`config.mk`:
```
export PLATFORM = ihp-sg13g2
export DESIGN_NAME = wfg_timer
export DESIGN_NICKNAME = d
export VERILOG_FILES = /design/src/rtl/wfg_timer_pkg.sv /design/src/rtl/wfg_timer_core.sv /design/src/rtl/wfg_timer.sv
export SDC_FILE = /design/constraint.sdc
export NUM_CORES = 1
export LEC_CHECK = 0
export BUFFER_PORTS_ARGS = -buffer_cell sg13g2_buf_2
export CAP_MARGIN = 20
export CELL_PAD_IN_SITES_DETAIL_PLACEMENT = 1
export CELL_PAD_IN_SITES_GLOBAL_PLACEMENT = 1
export CORE_UTILIZATION = 45
export CTS_BUF_LIST = sg13g2_buf_8 sg13g2_buf_16
export DETAILED_ROUTE_END_ITERATION = 6
export PLACE_DENSITY_LB_ADDON = 0.1
export SETUP_SLACK_MARGIN = 0.05
export SYNTH_ARGS = -nofsm -noshare
export SYNTH_HDL_FRONTEND = slang
export SYNTH_HIERARCHICAL = 1
export SYNTH_SLANG_ARGS = --single-unit
```
`constraint.sdc`:
```
create_clock -name clk -period 3.5 [get_ports clk]
set_clock_uncertainty 0.15 [all_clocks]
set_input_delay 0.175 -clock clk [delete_from_list [all_inputs] [get_ports clk]]
set_output_delay 0.175 -clock clk [all_outputs]
set_load 0.005 [all_outputs]
```
`src/rtl/wfg_timer_pkg.sv`:
```
// Shared definitions for the wfg timer: register word offsets, CTRL bit
// positions and the CTRL register layout.
package wfg_timer_pkg;

  localparam logic [2:0] CTRL_OFF   = 3'h0;
  localparam logic [2:0] PRESC_OFF  = 3'h1;
  localparam logic [2:0] CMP_OFF    = 3'h2;
  localparam logic [2:0] CNT_OFF    = 3'h3;
  localparam logic [2:0] STATUS_OFF = 3'h4;

  localparam int CTRL_EN_BIT       = 0;
  localparam int CTRL_IRQ_EN_BIT   = 1;
  localparam int CTRL_PERIODIC_BIT = 2;

  // Field order makes bit 0 EN, bit 1 IRQ_EN, bit 2 PERIODIC.
  typedef struct packed {
    logic periodic;
    logic irq_en;
    logic en;
  } ctrl_t;

  function automatic logic [31:0] ctrl_to_word(input ctrl_t c);
    return {29'b0, c};
  endfunction

endpackage

```
`src/rtl/wfg_timer_core.sv`:
```
// Prescaled up-counter with compare match and sticky MATCH flag.
// EN lives in the register file; a one-shot match asks it to drop via oneshot_stop_o.
module wfg_timer_core #(
  parameter int CNT_WIDTH   = 32,
  parameter int PRESC_WIDTH = 16
) (
  input  logic                   clk,
  input  logic                   rst,
  input  logic                   en_i,
  input  logic                   periodic_i,
  input  logic                   pc_clr_i,
  input  logic [PRESC_WIDTH-1:0] presc_i,
  input  logic [CNT_WIDTH-1:0]   cmp_i,
  input  logic                   cnt_we_i,
  input  logic [CNT_WIDTH-1:0]   cnt_wdata_i,
  input  logic                   match_clr_i,
  output logic [CNT_WIDTH-1:0]   cnt_o,
  output logic                   match_o,
  output logic                   oneshot_stop_o
);

  logic [PRESC_WIDTH-1:0] pc_q, pc_d;
  logic [CNT_WIDTH-1:0]   cnt_q, cnt_d;
  logic                   match_q, match_d;
  logic                   tick;
  logic                   hit;

  always_comb begin
    tick = en_i && (pc_q == presc_i);
    hit  = tick && (cnt_q == cmp_i);

    pc_d = pc_q;
    if (pc_clr_i) begin
      pc_d = '0;
    end else if (en_i) begin
      pc_d = tick ? '0 : pc_q + PRESC_WIDTH'(1);
    end

    // A bus write to CNT overrides the tick's increment.
    cnt_d = cnt_q;
    if (cnt_we_i) begin
      cnt_d = cnt_wdata_i;
    end else if (tick) begin
      cnt_d = hit ? '0 : cnt_q + CNT_WIDTH'(1);
    end

    // Setting beats a simultaneous write-1-to-clear.
    match_d = match_q;
    if (hit) begin
      match_d = 1'b1;
    end else if (match_clr_i) begin
      match_d = 1'b0;
    end
  end

  always_ff @(posedge clk) begin
    if (rst) begin
      pc_q    <= '0;
      cnt_q   <= '0;
      match_q <= 1'b0;
    end else begin
      pc_q    <= pc_d;
      cnt_q   <= cnt_d;
      match_q <= match_d;
    end
  end

  assign cnt_o          = cnt_q;
  assign match_o        = match_q;
  assign oneshot_stop_o = hit && !periodic_i;

endmodule

```
`src/rtl/wfg_timer.sv`:
```
// Wishbone-slave programmable timer: register file, read mux and level
// interrupt around the wfg_timer_core counter.
module wfg_timer
  import wfg_timer_pkg::*;
#(
  parameter int CNT_WIDTH   = 32,
  parameter int PRESC_WIDTH = 16
) (
  input  logic        clk,
  input  logic        rst,
  input  logic        wbs_stb_i,
  input  logic        wbs_cyc_i,
  input  logic        wbs_we_i,
  input  logic [31:0] wbs_dat_i,
  input  logic [31:0] wbs_adr_i,
  output logic        wbs_ack_o,
  output logic [31:0] wbs_dat_o,
  output logic        interrupt_o
);

  ctrl_t                  ctrl_q, ctrl_d;
  logic [PRESC_WIDTH-1:0] presc_q, presc_d;
  logic [CNT_WIDTH-1:0]   cmp_q, cmp_d;
  logic                   ack_q;
  logic [31:0]            dat_q, dat_d;
  logic                   irq_q;

  logic                   req;
  logic                   wr;
  logic [2:0]             sel;
  logic [31:0]            rdata;
  logic                   pc_clr;
  logic                   cnt_we;
  logic                   match_clr;
  logic [CNT_WIDTH-1:0]   cnt;
  logic                   match;
  logic                   oneshot_stop;

  logic                   unused_adr;
  assign unused_adr = ^{wbs_adr_i[31:5], wbs_adr_i[1:0]};

  // Handshake: a request is stb & cyc while ack is low. It is acknowledged by a
  // one-cycle ack pulse on the next edge; that edge also commits the write and
  // registers the read data, so a held request is served every second cycle.
  assign req = wbs_stb_i && wbs_cyc_i && !ack_q;
  assign wr  = req && wbs_we_i;
  assign sel = wbs_adr_i[4:2];

  assign pc_clr    = wr && (sel == CTRL_OFF) && wbs_dat_i[CTRL_EN_BIT] && !ctrl_q.en;
  assign cnt_we    = wr && (sel == CNT_OFF);
  assign match_clr = wr && (sel == STATUS_OFF) && wbs_dat_i[0];

  always_comb begin
    ctrl_d  = ctrl_q;
    presc_d = presc_q;
    cmp_d   = cmp_q;
    if (oneshot_stop) begin
      ctrl_d.en = 1'b0;
    end
    if (wr) begin
      case (sel)
        CTRL_OFF: begin
          ctrl_d.en       = wbs_dat_i[CTRL_EN_BIT];
          ctrl_d.irq_en   = wbs_dat_i[CTRL_IRQ_EN_BIT];
          ctrl_d.periodic = wbs_dat_i[CTRL_PERIODIC_BIT];
        end
        PRESC_OFF: presc_d = wbs_dat_i[PRESC_WIDTH-1:0];
        CMP_OFF:   cmp_d   = wbs_dat_i[CNT_WIDTH-1:0];
        default:   ;
      endcase
    end
  end

  always_comb begin
    rdata = '0;
    case (sel)
      CTRL_OFF:   rdata = ctrl_to_word(ctrl_q);
      PRESC_OFF:  rdata[PRESC_WIDTH-1:0] = presc_q;
      CMP_OFF:    rdata[CNT_WIDTH-1:0]   = cmp_q;
      CNT_OFF:    rdata[CNT_WIDTH-1:0]   = cnt;
      STATUS_OFF: rdata[0] = match;
      default:    rdata = '0;
    endcase
    dat_d = req ? rdata : dat_q;
  end

  always_ff @(posedge clk) begin
    if (rst) begin
      ctrl_q  <= '0;
      presc_q <= '0;
      cmp_q   <= '0;
      ack_q   <= 1'b0;
      dat_q   <= '0;
      irq_q   <= 1'b0;
    end else begin
      ctrl_q  <= ctrl_d;
      presc_q <= presc_d;
      cmp_q   <= cmp_d;
      ack_q   <= req;
      dat_q   <= dat_d;
      irq_q   <= match && ctrl_q.irq_en;
    end
  end

  wfg_timer_core #(
    .CNT_WIDTH  (CNT_WIDTH),
    .PRESC_WIDTH(PRESC_WIDTH)
  ) u_core (
    .clk           (clk),
    .rst           (rst),
    .en_i          (ctrl_q.en),
    .periodic_i    (ctrl_q.periodic),
    .pc_clr_i      (pc_clr),
    .presc_i       (presc_q),
    .cmp_i         (cmp_q),
    .cnt_we_i      (cnt_we),
    .cnt_wdata_i   (wbs_dat_i[CNT_WIDTH-1:0]),
    .match_clr_i   (match_clr),
    .cnt_o         (cnt),
    .match_o       (match),
    .oneshot_stop_o(oneshot_stop)
  );

  assign wbs_ack_o   = ack_q;
  assign wbs_dat_o   = dat_q;
  assign interrupt_o = irq_q;

endmodule

```
==> results of run 1 <==
synth_stat cells:
cell type	count	share of area (%)
nand2b_1	9	0.57
and2_1	9	0.57
mux2_1	30	3.8
and4_1	4	0.41
nand3b_1	17	1.5
buf_1	44	2.2
a221oi_1	8	0.81
nand2_2	31	2.4
nand3_1	25	1.6
or3_1	1	0.089
nand2_1	109	5.5
or2_2	1	0.076
nor2_1	59	3.0
a21oi_2	30	3.0
buf_4	11	1.1
a22oi_1	51	3.9
nor2_2	2	0.15
buf_8	11	1.8
or4_1	9	0.91
inv_1	22	0.84
buf_2	10	0.63
nor2b_1	14	0.89
nor3_2	3	0.34
nand4_1	23	1.8
o21ai_1	48	3.0
dfrbpq_1	134	46
nor4_2	4	0.61
tiehi	2	0.10
nand2b_2	1	0.10
nor3_1	19	1.2
xor2_1	50	5.1
or2_1	7	0.44
and3_1	4	0.36
nor4_1	11	0.84
a21oi_1	34	2.2
xnor2_1	20	2.0
mux4_1	1	0.27
where the power goes:
group	total, W	internal, W	switching [W]
clock	0.00194	0.00136	0.000581
combinational	0.000184	0.0000728	0.000111
sequential	0.00210	0.00209	0.00000752
registers in the layout (all words and copies together) (netlist names):
| signal | flops |
|---|---|
| u_core/cnt_o | 32 |
| cmp_q | 32 |
| wbs_dat_o | 32 |
| presc_q | 16 |
| interrupt_o | 1 |
| u_core/pc_q | 16 |
| wbs_ack_o | 1 |
| u_core/match_o | 1 |
| ctrl_q | 3 |
area by class of cell:
| type | count | area (um^2) | area share [%] |
|---|---|---|---|
| clock buffers | 49 | 1500 | 8.47 |
| clock inverters | 6 | 32.7 | 0.184 |
| inverters | 22 | 120 | 0.675 |
| multi-input cells | 634 | 6780 | 38.2 |
| flip-flops and latches | 134 | 6560 | 37.0 |
| tie cells | 134 | 973 | 5.48 |
| repair buffers | 180 | 1770 | 10.0 |
cell families after synthesis:
logic type,count (synthesis)
other cells,2
mux,31
xor+xnor,70
simple gates,362
compound gates,171
buf+inv,98
flops,134
worst reg2reg max path, stage by stage, from the launching register on:
cell	delay (ns)
dfrbpq_1	0.24
xnor2_1	0.14
nand4_1	0.20
or4_1	0.25
nor2_1	0.32
buf_1	0.23
buf_1	0.20
nand2b_2	0.15
or4_1	0.23
nand3_1	0.05
final timing paths:
| kind | end | slack (ns) | cells after the start |
|---|---|---|---|
| max | u_core/cnt_o[28] | 1.24 | 9 |
| max reg2reg | u_core/cnt_o[28] | 1.24 | 9 |
| min | u_core/match_o | 0.04 | 5 |
| min reg2reg | wbs_dat_o[10] | 0.14 | 2 |
metal layers:
layer / share of wire (%) / vias up / track usage [%] / wire length (um)
Metal5: 0 / - / 0 / 0
Metal4: 1.9 / 0 / 0.00971 / 654
Metal3: 48 / 124 / 17.7 / 16300
Metal2: 50 / 3197 / 23.4 / 17000
Metal1: - / 3566 / - / -
through the flow:
| stage | hold slack, ns | cells | total power [W] | instance area, um^2 | util (%) |
|---|---|---|---|---|---|
| after floorplan | 0.109 | 1000 | 0.00221 | 15300 | - |
| after global placement | 0.139 | 1067 | 0.00227 | 15600 | 50.5 |
| after detailed placement | 0.140 | 1067 | 0.00227 | 15600 | 50.5 |
| after CTS | 0.0275 | 1159 | 0.00423 | 17700 | 57.5 |
| after global routing | 0.0480 | 1159 | 0.00433 | 17700 | 57.5 |
| final | 0.0446 | 1159 | 0.00422 | 17700 | 57.5 |
repair_timing:
item / 4_1_cts / 5_1_grt
hold buffers: 37 / 0
setup buffers: 0 / 0
hold endpoints to repair: 89 / 0
endpoints found under the setup margin: 0 / 0
==> impl_metrics.tcl, run 1 <==
set metrics [dict create \
    synth-xor-area-share_pct 7.10 \
    final_cell_mix "dfrbpq_1, tiehi, nand2_1" \
    synth_compound_area_share_pct 12.9 \
    synth_comb_area_leader "simple AND/OR/NAND/NOR gates" \
    hold_violations 0 \
    insertion_delay_ns 0.37 \
    rsz0062_at_grt "no" \
    power_density_nw_per_um2 238 \
    slowest_stage "nor2_1" \
    portBuffers 73 \
    cp-startpoint "u_core/pc_q[0]" \
    viasPerCell 5.94 \
    start_kind "register" \
    vias 6887 \
    irDropWorstVdd_v 0.00487 \
    yosysUniqueCellTypes 37 \
    grt_max_degree 17 \
    fin_nets 1224 \
    setup-tns-final_ns 0 \
    cellLeakagePower_nw 820 \
    critical_path.max_stage_delay_ns 0.32 \
    r2r-start "u_core/pc_q[0]" \
    cts_root_buf "buf_8" \
    wl_per_cell_um 29.3 \
    crit_fanout 7 \
    diodes 0 \
    grt_pass1_wl_mm 52.5 \
    cts-resized-gates 0 \
    slew_violations 0 \
    min_from "wbs_we_i" \
    violations "fanout limit" \
    n_tap_cell 0 \
    io_pins 103 \
    h-tree-depth 5 \
    arrival_ns 2.35 \
    area_growth_pct 24.0 \
    core_area_um2 30900 \
    critPathRequiredTime_ns 3.59 \
    critical_path_buf_inv_count 2 \
    grt_use_total_pct 10.1 \
    gp_congestion 0.485 \
    setup_ws_ns 1.24 \
    postRouteAntennaNets 0 \
    setup_viol 0 \
    dieArea_um2 45500 \
    clock_tree.buffer_depth 3 \
    hold_path_class "input port to register" \
    crit_type "register to register" \
    pre_cts_ws_ns 1.32 \
    grt_pass1_vias 7540 \
    yosysWarningCount 4 \
    gr-total-overflow 0 \
    post-route-min-period_ns 2.26 \
    wl_mm 33.9 \
    die_width_um 213 \
    max_slew_margin_pct 80.7 \
    path_delay_family "simple AND/OR/NAND/NOR gates" \
    worst_pin_slew_ns 0.485 \
    worstPathCellList "xnor2_1, nand4_1, or4_1, nor2_1, buf_1, buf_1, nand2b_2, or4_1, nand3_1" \
    ys_seq_area_share_pct 45.9 \
    dr.pass1.iters 4 \
    synthMuxAreaShare_pct 4.07 \
    die_h_um 213 \
    antenna_found_initial 0 \
    place_hpwl_mm 26.2 \
    run_status "finished, violations left" \
    drive_above_1_share_pct 16.7 \
    cts.sinks 134 \
    postSynthCellCount 868 \
    cp-end-kind "register" \
    fill_cells 2023 \
    max_clock_freq_mhz 443 \
    rows 46 \
    start_util_pct 46.3 \
    clkTransAtPathRegs_ns 0.03 \
    syn_area_per_cell_um2 16.5 \
    synth-seq-cells 134 \
    route.detailed.drc 0 \
    synth-simple-area-share_pct 23.3 \
    netlist_area_um2 14300 \
    drv_fanout 1 \
    numCtsBuffers 49 \
    fin_crit_sh_pct 64.5 \
    cts_tree "built" \
    drt_iter0_drc 302 \
    maxCapViolCount 0 \
]
No activity file was read; power rests on OpenSTA's default activity.
==> run 2, diff against run 1 <==
--- a/config.mk
+++ b/config.mk
@@ -5,6 +5,7 @@
 export SDC_FILE = /design/constraint.sdc
 export NUM_CORES = 1
 export LEC_CHECK = 0
+export ABC_AREA = 1
 export BUFFER_PORTS_ARGS = -buffer_cell sg13g2_buf_2
 export CAP_MARGIN = 20
 export CELL_PAD_IN_SITES_DETAIL_PLACEMENT = 1
==> constraint.sdc (replaced) <==
create_clock -name clk -period 2.33 [get_ports clk]
set_clock_uncertainty 0.15 [all_clocks]
set_input_delay 0.1165 -clock clk [delete_from_list [all_inputs] [get_ports clk]]
set_output_delay 0.1165 -clock clk [all_outputs]
set_load 0.005 [all_outputs]
==> run 2 against run 1 <==
The flow finishes with violations (fanout limit, setup timing). Count of clock-buffer cells in the layout is the same. Non-clock buffer count up 72. Cell area is 2.9% higher. Synthesized area is 3.7% lower. Final cell count grew 17%. Register-to-register slack got worse by 1.5 ns. Clock power rose by 50%. Wire length increased by 9.7%. Maximum frequency decreased by 12%. Worst hold slack got worse by 0.0064 ns. Largest power group unchanged.
==> impl_metrics.tcl, run 2 <==
set metrics [dict create \
    run_status "finished, violations left" \
    violations "fanout limit, setup timing" \
    cellLeakagePower_nw 669 \
    cp-end-kind "register" \
    critical_path.max_stage_delay_ns 0.22 \
    netlist_top_cells_count "nor2_1, dfrbpq_1, nand2_1, a21oi_1, inv_1" \
    core_area_um2 29600 \
    clock_tree.buffer_depth 3 \
    synth_top_area_share_pct 47.7 \
    netlist_area_um2 13800 \
    crit_type "register to register" \
    synth-xor-area-share_pct 3.58 \
    yosys-top-cells-area "dfrbpq_1, nor2_1, a21oi_1, nand2_1, nor3_1" \
    comb_power_share_pct 5.0 \
    worst_pin_slew_ns 0.311 \
    crit_fanout 4 \
    insertion_delay_ns 0.37 \
    drt_iter0_drc 338 \
    power_density_nw_per_um2 352 \
    cts.sinks 134 \
    fin_crit_sh_pct 110 \
    fin_cells 1354 \
    critPathRequiredTime_ns 2.42 \
    final_common_cell "nor2_1" \
    dr.pass1.iters 4 \
    design_area_um2 18300 \
    io_pins 103 \
    final_cell_mix "nor2_1, tiehi, dfrbpq_1, buf_1, nand2_1" \
    max_slew_margin_pct 87.6 \
    slowest_stage "nand4_1" \
    drt-metal2-wl_mm 18.9 \
    n_tap_cell 0 \
    area_growth_pct 32.6 \
    route.detailed.drc 0 \
    clkTransAtPathRegs_ns 0.02 \
    drv_fanout 1 \
    yosysUniqueCellTypes 36 \
    fin_nets 1418 \
    start_util_pct 46.5 \
    slew_violations 0 \
    cts_tree "built" \
    h-tree-depth 5 \
    hold_ws_ns 0.0381 \
    gp_congestion 0.506 \
    utilization_pct 61.6 \
    grt_pass1_wl_mm 57.3 \
    ys_seq_area_share_pct 47.7 \
    path_delay_family "simple AND/OR/NAND/NOR gates" \
    wl_mm 37.2 \
    drive_above_1_share_pct 12.4 \
    vias 7776 \
    viasPerCell 5.74 \
    irDropWorstVdd_v 0.0106 \
    rows 45 \
    pwr-share-clk_pct 45.3 \
    maxCapViolCount 0 \
    wl_per_cell_um 27.5 \
    max_clock_freq_mhz 389 \
    dieArea_um2 44100 \
    post-route-min-period_ns 2.57 \
    arrival_ns 2.66 \
    setup-tns-final_ns -1.31 \
    synth-simple-area-share_pct 28.8 \
    hold_violations 0 \
    diodes 0 \
    placed_cells 1228 \
    die_width_um 210 \
    setup_viol 7 \
    postRouteAntennaNets 0 \
    yosysWarningCount 4 \
    start_kind "register" \
    crit_top_cell "nor3_2" \
    grt_max_degree 17 \
    route.metal4.wl_um 787 \
    grt_pass1_vias 8349 \
    synth_ff_type "dfrbpq_1" \
    numCtsBuffers 49 \
    sw_frac_of_total_pct 16.8 \
    portBuffers 73 \
    synthMuxAreaShare_pct 0 \
    postSynthCellCount 966 \
    post_dp_cell_area_um2 15700 \
    synth_most_common_cell "nor2_1" \
    p_sw_w 0.00108 \
    hold_path_class "input port to register" \
    syn_area_per_cell_um2 14.3 \
    cts_root_buf "buf_8" \
    place_hpwl_mm 28.1 \
    setup_ws_ns -0.239 \
    antenna_found_initial 0 \
    worstPathCellList "nand2_2, nor3_2, nand4_1, nor3_2, nand4_1, buf_1, nor3_2, nand4_1, nor3_2, nand3_1, nor3_2, nand3_1, buf_1, nor3_2, buf_1, nor2_1, nand2_1, a21oi_1" \
    critical_path_buf_inv_count 3 \
    die_h_um 210 \
    synth_comb_area_leader "simple AND/OR/NAND/NOR gates" \
    synth_compound_area_share_pct 13.0 \
    seq_power_share_pct 49.7 \
    p_int_w 0.00535 \
    gr-total-overflow 0 \
    rsz0062_at_grt "yes" \
    synth-seq-cells 134 \
    yosysTopAreaCell "dfrbpq_1" \
    wl_metal3_mm 17.5 \
    grt_use_total_pct 11.3 \
]
run 2: per-stage QoR:
step | setup WS, ns | total power [W]
5_1_grt | -0.365 | 0.00659
3_3_place_gp | 0.0343 | 0.00348
4_1_cts | -0.0202 | 0.00643
3_5_place_dp | -0.0892 | 0.00349
6_report | -0.239 | 0.00643
2_1_floorplan | -0.0959 | 0.00336
run 2: final timing paths:
path,from,to,slack [ns],depth (start not counted)
min reg2reg,ctrl_q[1],interrupt_o,0.16,1
max,u_core/cnt_o[1],u_core/cnt_o[29],-0.24,18
max reg2reg,u_core/cnt_o[1],u_core/cnt_o[29],-0.24,18
min,wbs_we_i,u_core/cnt_o[3],0.04,5
run 2: kinds of logic (layout without fill, tap and decap cells):
kind of cell / Yosys count / after routing
xor gates and xnor gates: 34 / 34
and+or+nand+nor: 469 / 469
buffers and inverters: 140 / 396
AOI/OAI and AO/OA: 187 / 187
DFF: 134 / 134
other: 2 / 134
run 2: area by class of cell:
type | count | area (um^2)
multi-input combinational | 690 | 6320
sequential | 134 | 6570
inverter | 88 | 495
fill | 2057 | 11400
clock buffer | 49 | 1500
clock inverter | 7 | 38.1
timing repair buffer | 252 | 2360
tie | 134 | 973
run 2: metal layers:
layer | GRT usage [%] | share of wire, %
Metal4 | 0.180 | 2.1
Metal5 | 0.0471 | 0.23
Metal3 | 18.9 | 47
Metal2 | 26.8 | 51
run 2: timing repair:
item	in CTS	in global routing
hold buffers	42	0
hold endpoints to repair	94	0
gates cloned	0	0
pin swaps	2	12
gates resized for setup	3	15
endpoints found under the setup margin	6	22
setup buffers	27	13
run 2: power groups by stage:
stage / logic (W) / clock network (W) / registers [W]
CTS: 0.000308 / 0.00292 / 0.00320
global placement: 0.000262 / 0 / 0.00322
floorplan: 0.000144 / 0 / 0.00322
global route: 0.000357 / 0.00304 / 0.00320
detailed placement: 0.000265 / 0 / 0.00322
finish: 0.000323 / 0.00291 / 0.00320
run 2: worst register-to-register path, stage by stage (launching register included):
cell	delay [ns]
dfrbpq_2	0.18
nand2_2	0.06
nor3_2	0.14
nand4_1	0.22
nor3_2	0.14
nand4_1	0.14
buf_1	0.11
nor3_2	0.14
nand4_1	0.17
nor3_2	0.11
nand3_1	0.14
nor3_2	0.11
nand3_1	0.11
buf_1	0.10
nor3_2	0.15
buf_1	0.12
nor2_1	0.04
nand2_1	0.04
a21oi_1	0.07
==> run 3, diff against run 2 <==
--- a/config.mk
+++ b/config.mk
@@ -10,6 +10,7 @@
 export CAP_MARGIN = 20
 export CELL_PAD_IN_SITES_DETAIL_PLACEMENT = 1
 export CELL_PAD_IN_SITES_GLOBAL_PLACEMENT = 1
+export CORE_MARGIN = 18
 export CORE_UTILIZATION = 45
 export CTS_BUF_LIST = sg13g2_buf_8 sg13g2_buf_16
 export DETAILED_ROUTE_END_ITERATION = 6
==> constraint.sdc (replaced) <==
create_clock -name clk -period 3.1 [get_ports clk]
set_clock_uncertainty 0.15 [all_clocks]
set_input_delay 0.155 -clock clk [delete_from_list [all_inputs] [get_ports clk]]
set_output_delay 0.155 -clock clk [all_outputs]
set_load 0.005 [all_outputs]
==> run 3 against run 2 <==
The run ends with fanout limit unresolved. Register-to-register slack improved by 0.62 ns. Combinational power fell by 29%. Total power fell by 25%. Critical endpoint is now u_core/cnt_o[28]. Largest power group unchanged. Highest routed layer is now Metal4.
==> impl_metrics.tcl, run 3 (synthesized netlist as in run 2, its figures left out) <==
set metrics [dict create \
    finalPower_w 0.00482 \
    postRouteAntennaNets 0 \
    wl_mm 34.8 \
    critPathRequiredTime_ns 3.18 \
    clock_tree.buffer_depth 3 \
    drive_above_1_share_pct 11.1 \
    max_clock_freq_mhz 368 \
    cts_tree "built" \
    start_util_pct 45.3 \
    cts.sinks 134 \
    design_area_um2 17700 \
    crit_type "register to register" \
    run_status "finished, violations left" \
    insertion_delay_ns 0.37 \
    portBuffers 73 \
    post-route-min-period_ns 2.72 \
    n_tap_cell 0 \
    start_kind "register" \
    cts_root_buf "buf_8" \
    core_area_um2 30400 \
    hold_violations 0 \
    cts-resized-gates 0 \
    drv_fanout 1 \
    viasPerCell 5.63 \
    dr.pass1.iters 4 \
    grt_use_total_pct 10.6 \
    io_pins 103 \
    setup_viol 0 \
    grt_max_degree 17 \
    worst_pin_slew_ns 0.431 \
    crit_fanout 6 \
    rsz0062_at_grt "no" \
    die_width_um 211 \
    cellLeakagePower_nw 761 \
    final_common_cell "nor2_1" \
    violations "fanout limit" \
    gr-total-overflow 0 \
    slew_violations 0 \
    hold_path_class "input port to register" \
    dieArea_um2 44500 \
    grt_pass1_wl_mm 54.2 \
    numCtsBuffers 49 \
    post_dp_cell_area_um2 15500 \
    vias 7257 \
    wl_per_cell_um 27.0 \
    rows 46 \
    diodes 0 \
    fin_crit_sh_pct 87.6 \
    max_slew_margin_pct 82.8 \
    setup_ws_ns 0.383 \
    final_cell_mix "nor2_1, dfrbpq_1, tiehi" \
    utilization_pct 58.2 \
    gp_congestion 0.495 \
    cp-end-kind "register" \
    clkTransAtPathRegs_ns 0.02 \
    h-tree-depth 5 \
    grt_pass1_vias 7846 \
    area_growth_pct 28.4 \
    route.detailed.drc 0 \
    pre_cts_ws_ns 0.395 \
    fin_nets 1355 \
    maxCapViolCount 0 \
    power_density_nw_per_um2 272 \
    drt_iter0_drc 330 \
    arrival_ns 2.80 \
    die_h_um 211 \
    place_hpwl_mm 26.6 \
    antenna_found_initial 0 \
    irDropWorstVdd_v 0.00730 \
    setup-tns-final_ns 0 \
]
run 3: cell count changes in the layout (fill, tap and decap cells not counted), sizes merged:
cell         delta
dlygate4sd3     -1
buf            -62
inv             -1
run 3: routing by layer:
| metal | vias to the layer above | global-route usage (%) | wire (um) |
|---|---|---|---|
| Metal1 | 3862 | - | - |
| Metal2 | 3305 | 24.9 | 17500 |
| Metal3 | 90 | 18.2 | 16800 |
| Metal4 | 0 | 0.00996 | 538 |
| Metal5 | - | 0 | 0 |
run 3: worst max-delay path: stages (launching register included):
cell and delay, ns:
dfrbpq_1 0.26, nand2_2 0.11, nor3_2 0.14, nand4_1 0.20
nor3_2 0.16, nand4_1 0.12, buf_2 0.12, nor3_2 0.09
nand4_1 0.15, nor3_2 0.13, nand3_1 0.15, nor3_2 0.13
nand3_1 0.22, nor2_2 0.12, nand2_1 0.09, nand2_1 0.05
nand3_1 0.09, a21oi_1 0.11
run 3: metrics by stage:
step	hold slack [ns]	instances
3_5_place_dp	0.146	1192
4_1_cts	0.00259	1288
2_1_floorplan	0.119	1098
5_1_grt	0.0156	1290
3_3_place_gp	0.154	1192
6_report	0.00932	1290
run 3: final cells by class:
| class | instances | area, um^2 |
|---|---|---|
| tie cells | 134 | 973 |
| repair buffers | 189 | 1880 |
| fillers | 2101 | 12700 |
| inverters | 88 | 488 |
| clock inverters | 6 | 32.7 |
| multi-input cells | 690 | 6240 |
| flip-flops and latches | 134 | 6560 |
| clock buffers | 49 | 1500 |
run 3: worst paths after layout:
check / startpoint / end / slack [ns] / cells past startpoint
max reg2reg: u_core/cnt_o[0] / u_core/cnt_o[28] / 0.38 / 17
min reg2reg: ctrl_q[1] / interrupt_o / 0.16 / 1
max: u_core/cnt_o[0] / u_core/cnt_o[28] / 0.38 / 17
min: wbs_we_i / presc_q[1] / 0.009 / 5
run 3: what timing repair did:
item                                   in CTS  in global routing
setup buffers                               0                  2
endpoints found under the hold margin      92                  0
setup endpoints to repair                   0                  4
hold buffers                               41                  0
run 3: power breakdown:
part	internal, W	switching [W]
Sequential	0.00239	0.0000166
Combinational	0.0000935	0.000136
Clock	0.00153	0.000649
